File: src/rtl/cdb_arbiter.sv
// cdb_arbiter: per-FU result FIFOs drained round-robin onto a registered common data bus
`ifndef XLEN
`define XLEN 32
`endif
`ifndef ROB_TAG_LEN
`define ROB_TAG_LEN 5
`endif

package cdb_arbiter_pkg;
    typedef struct packed {
        logic                    valid;
        logic [`ROB_TAG_LEN-1:0] rob_tag;
        logic [`XLEN-1:0]        value;
    } CDB_DATA;
endpackage

module cdb_arbiter
    import cdb_arbiter_pkg::*;
#(
    parameter int NUM_FU       = 3,
    parameter int FU_BUF_DEPTH = 2
) (
    input  logic                                    clock,
    input  logic                                    reset,
    input  logic                                    flush,
    input  logic [NUM_FU-1:0]                       fu_valid,
    input  logic [NUM_FU-1:0][`ROB_TAG_LEN-1:0]     fu_rob_tag,
    input  logic [NUM_FU-1:0][`XLEN-1:0]            fu_value,
    output logic [NUM_FU-1:0]                       fu_ready,
    output CDB_DATA                                 cdb_data
);
    localparam int AW = FU_BUF_DEPTH > 1 ? $clog2(FU_BUF_DEPTH) : 1;
    localparam int CW = $clog2(FU_BUF_DEPTH + 1);
    localparam int IW = NUM_FU > 1 ? $clog2(NUM_FU) : 1;

    logic [`ROB_TAG_LEN-1:0] mem_tag [NUM_FU][FU_BUF_DEPTH];
    logic [`XLEN-1:0]        mem_val [NUM_FU][FU_BUF_DEPTH];
    logic [AW-1:0]           head    [NUM_FU];
    logic [AW-1:0]           tail    [NUM_FU];
    logic [CW-1:0]           count   [NUM_FU];
    logic [IW-1:0]           rr_ptr, gnt, idx;
    logic                    gnt_valid;
    logic [NUM_FU-1:0]       push, pop;

    function automatic logic [AW-1:0] nxt(input logic [AW-1:0] p);
        return p == AW'(FU_BUF_DEPTH - 1) ? '0 : p + 1'b1;
    endfunction

    // Ready looks only at the registered count, so it never waits on this cycle's grant.
    always_comb begin
        gnt_valid = 1'b0;
        gnt       = '0;
        idx       = '0;
        fu_ready  = '0;
        push      = '0;
        pop       = '0;
        for (int k = 0; k < NUM_FU; k++) begin
            idx = IW'((int'(rr_ptr) + k) % NUM_FU);
            if (!gnt_valid && count[idx] != '0) begin
                gnt_valid = 1'b1;
                gnt       = idx;
            end
        end
        for (int i = 0; i < NUM_FU; i++) begin
            fu_ready[i] = count[i] < CW'(FU_BUF_DEPTH) && !reset && !flush;
            push[i]     = fu_valid[i] && fu_ready[i];
            pop[i]      = gnt_valid && gnt == IW'(i);
        end
    end

    always_ff @(posedge clock) begin
        for (int i = 0; i < NUM_FU; i++) begin
            if (push[i]) begin
                mem_tag[i][tail[i]] <= fu_rob_tag[i];
                mem_val[i][tail[i]] <= fu_value[i];
            end
        end
    end

    always_ff @(posedge clock) begin
        if (reset || flush) begin
            for (int i = 0; i < NUM_FU; i++) begin
                head[i]  <= '0;
                tail[i]  <= '0;
                count[i] <= '0;
            end
            cdb_data <= '0;
            if (reset) rr_ptr <= '0;
        end else begin
            for (int i = 0; i < NUM_FU; i++) begin
                if (push[i]) tail[i] <= nxt(tail[i]);
                if (pop[i]) head[i] <= nxt(head[i]);
                count[i] <= count[i] + CW'(push[i]) - CW'(pop[i]);
            end
            cdb_data <= gnt_valid ? {1'b1, mem_tag[gnt][head[gnt]], mem_val[gnt][head[gnt]]} : '0;
            if (gnt_valid) rr_ptr <= gnt == IW'(NUM_FU - 1) ? '0 : gnt + 1'b1;
        end
    end
endmodule

File: config.mk
export PLATFORM = asap7
export DESIGN_NAME = cdb_arbiter
export DESIGN_NICKNAME = d
export VERILOG_FILES = /design/src/rtl/cdb_arbiter.sv
export SDC_FILE = /design/constraint.sdc
export NUM_CORES = 1
export LEC_CHECK = 0
export BUFFER_PORTS_ARGS = -buffer_cell BUFx2_ASAP7_75t_R
export CORE_MARGIN = 2
export CORE_UTILIZATION = 59
export CORNER = TC
export DETAILED_ROUTE_END_ITERATION = 8
export PLACE_DENSITY = 0.82
export SYNTH_ARGS = -nofsm -noshare
export SYNTH_HDL_FRONTEND = slang
export SYNTH_SLANG_ARGS = --single-unit
export TNS_END_PERCENT = 50
File: constraint.sdc
# times in ps, capacitances in fF
create_clock -name clock -period 380 [get_ports clock]
set_clock_uncertainty 10 [all_clocks]
set_input_delay 114 -clock clock [delete_from_list [all_inputs] [get_ports clock]]
set_output_delay 114 -clock clock [all_outputs]
set_load 10 [all_outputs]
==> flow_summary_export.csv <==
group,metric,value,unit
routing,dr_wl_m4,474,um
power,vdd_drop_max,5470,uV
critical_path,critPathSlowestCell,"DFFHQNx1",
critical_path,setup.worst_path.start,"count[0][1]",
synth,syn_nets,1364,
sta,rsz0062_at_grt,"no",
critical_path,start_kind,"flop",
placement,hpwlAfterDp,2510,um
sta,hold_viol,0,
floorplanning,ioPinCount,158,
floorplanning,die_y,21.0,um
cts,cts_buffers,34,
sta,tns,0,ps
finish,drive_gt1_share,28.4,%
finish,antenna_cells,0,
floorplanning,start_util,60.2,%
cts,clock_sinks,274,
sta,max_freq,2640,MHz
global_routing,overflow,0,
cts,cts_tree,"built",
routing,drc,0,
sta,finalCritPeriodShare,99.8,%
sta,relSlewSlack,28.7,%
global_routing,grt_pass1_wl,5760,um
job,drv_cap,0,
sta,fin_ws,0.663,ps
finish,finalNetCount,1484,
synth,ys_seq_area_share,46.8,%
sta,worstMarginPinSlew,228,ps
cts,htreeDepth,2,
global_routing,first_global_vias,10700,
synth,yosys_most_used_dff,"DFFHQNx1",
critical_path,crit_fanout,77,
global_routing,grt_start_max_net_pins,80,
cts,clk_latency,92,ps
routing,vias,11700,
synth,synth_area,171,um2
cts,cts-root-buf,"BUFx4",
critical_path,r2r-start,"count[0][1]",
power,p_leak,164,nW
synth,synth_area_per_cell,0.137,um2
finish,syn_to_final_growth,11.4,%
run_status,outcome,"finished, final reports clean",
routing,first_iter_violations,303,
critical_path,critPathKind,"reg2reg",
critical_path,cp.required,448,ps
sta,drv_slew,0,
critical_path,end_kind,"flop",
placement,placedCellCount,1454,
routing,drt_first_pass_iters,4,
floorplanning,fp.dieArea,442,um2
synth,yosysWarnings,5,
worst_hold_path,min_from,"fu_rob_tag[0]",
critical_path,crit_path_max_incr_delay,71,ps
floorplanning,fp-row-count,62,
synth,syn_inst,1247,
routing,routedLengthm2,1370,um
routing,totalWireLength,3780,um
placement,place.gp.congestion,0.557,
routing,dr_wl_m3,1740,um
floorplanning,die_w,21.0,um
sta,period_needed,379,ps
routing,detail-route-antenna-nets,0,
synth,synthArstFlopShare,0,%
synth,ys_seq_elements,274,
finish,layout_commonest_cell,"DFFHQNx1",
critical_path,path_cells,"NAND2x2 > AOI22x1 > OAI21x1 > BUFx6f > AND2x2 > OAI22x1 > OA211x2",
cts,clk_pin_slew,15,ps
critical_path,cp.arrival,447,ps
placement,pre_cts_ws,4.80,ps
worst_hold_path,hold_path.class,"in2reg",
floorplanning,design.core.area,284,um2
synth,ys_types,25,
routing,wl_per_cell,2.50,um
finish,fin_cells,1510,
power,power_density,13400,nW/um2
cts,clock_path_buffers,3,
routing,via_per_inst,7.73,
placement,portBuffers,157,
finish,layout_common_cells,"DFFHQNx1, AO21x1, NOR2x1",
sta,setup_viol,0,
global_routing,track_usage,10.1,%
routing by layer:
metal  vias to the layer above  GRT usage (%)  part of all wire [%]
M1                        4545              -                     -
M2                        6177           23.0                    36
M3                         810           19.8                    46
M4                         139           3.39                    13
M5                           2           3.38                   5.1
M6                           2              0                     0
M7                           -              0                     0
synthesized netlist by cell type, drive strengths merged (2+ instances only):
cell type    n  area share, %
NOR2       224             11
AOI21        4           0.27
OR3         10           0.51
AO222       38            3.9
AND2        53            2.7
OAI22       37            3.2
AO32        38            2.6
NAND2       46            2.4
AO21       228             12
BUF        112            5.0
OR2          2           0.10
INV         87            2.2
DFFHQN     274             47
AOI22       38            3.2
OAI21        3           0.20
AND3         5           0.26
XNOR2        6           0.56
OA211       38            2.6
state kept, by name, indices dropped and copies added (netlist names):
name      cells
head          3
rr_ptr        2
mem_tag      30
mem_val     192
cdb_data     38
count         6
tail          3
timing repair:
action | CTS | global route
setup buffers | 0 | 1
resized for setup | 0 | 5
setup endpoints to repair | 0 | 38
endpoints found under the hold margin | 0 | 0
hold buffers | 0 | 0
area by class of cell:
cell class	instances	area (um2)
Sequential cell	274	79.9
Inverter	87	3.81
Timing Repair Buffer	196	16.2
Fill cell	1457	93.5
Multi-Input combinational cell	774	78.6
Clock buffer	55	8.12
Tap cell	124	3.62
through the flow:
stage               util [%]  instance area [um2]  total power [mW]  hold slack, ps
detailed placement      64.1                  182              1.88            55.3
global route            67.0                  190              2.62            26.1
finish                  67.0                  190              2.55            32.7
CTS                     67.0                  190              2.55            29.5
global placement        64.1                  182              1.87            55.1
floorplan                  -                  171              1.80            53.6
final timing paths:
kind	cells past startpoint	end	slack (ps)
max	7	cdb_data[18]	0.7
min	2	mem_tag[0][5]	33
max reg2reg	7	cdb_data[18]	0.7
min reg2reg	2	tail[0][1]	56
critical path, delay by kind of cell, from the launching register on:
kind	cells	cell delay, ps
AOI/OAI and AO/OA	4	101
DFF	1	71
and+or+nand+nor	2	78
buffers and inverters	1	39
kinds of logic (layout without fill, tap and decap cells):
| kind of cell | after synthesis | in the layout | share of synthesized area (%) |
|---|---|---|---|
| AOI/OAI and AO/OA | 425 | 425 | 27.7 |
| xor gates and xnor gates | 7 | 7 | 0.657 |
| buffers and inverters | 199 | 338 | 7.22 |
| DFF | 274 | 274 | 46.8 |
| and+or+nand+nor | 342 | 342 | 17.6 |
power breakdown:
group	internal, mW	switching (mW)
combinational	0.313	0.238
sequential	1.16	0.146
clock	0.395	0.293
total	1.87	0.678
(Power assumes the default switching activity.)
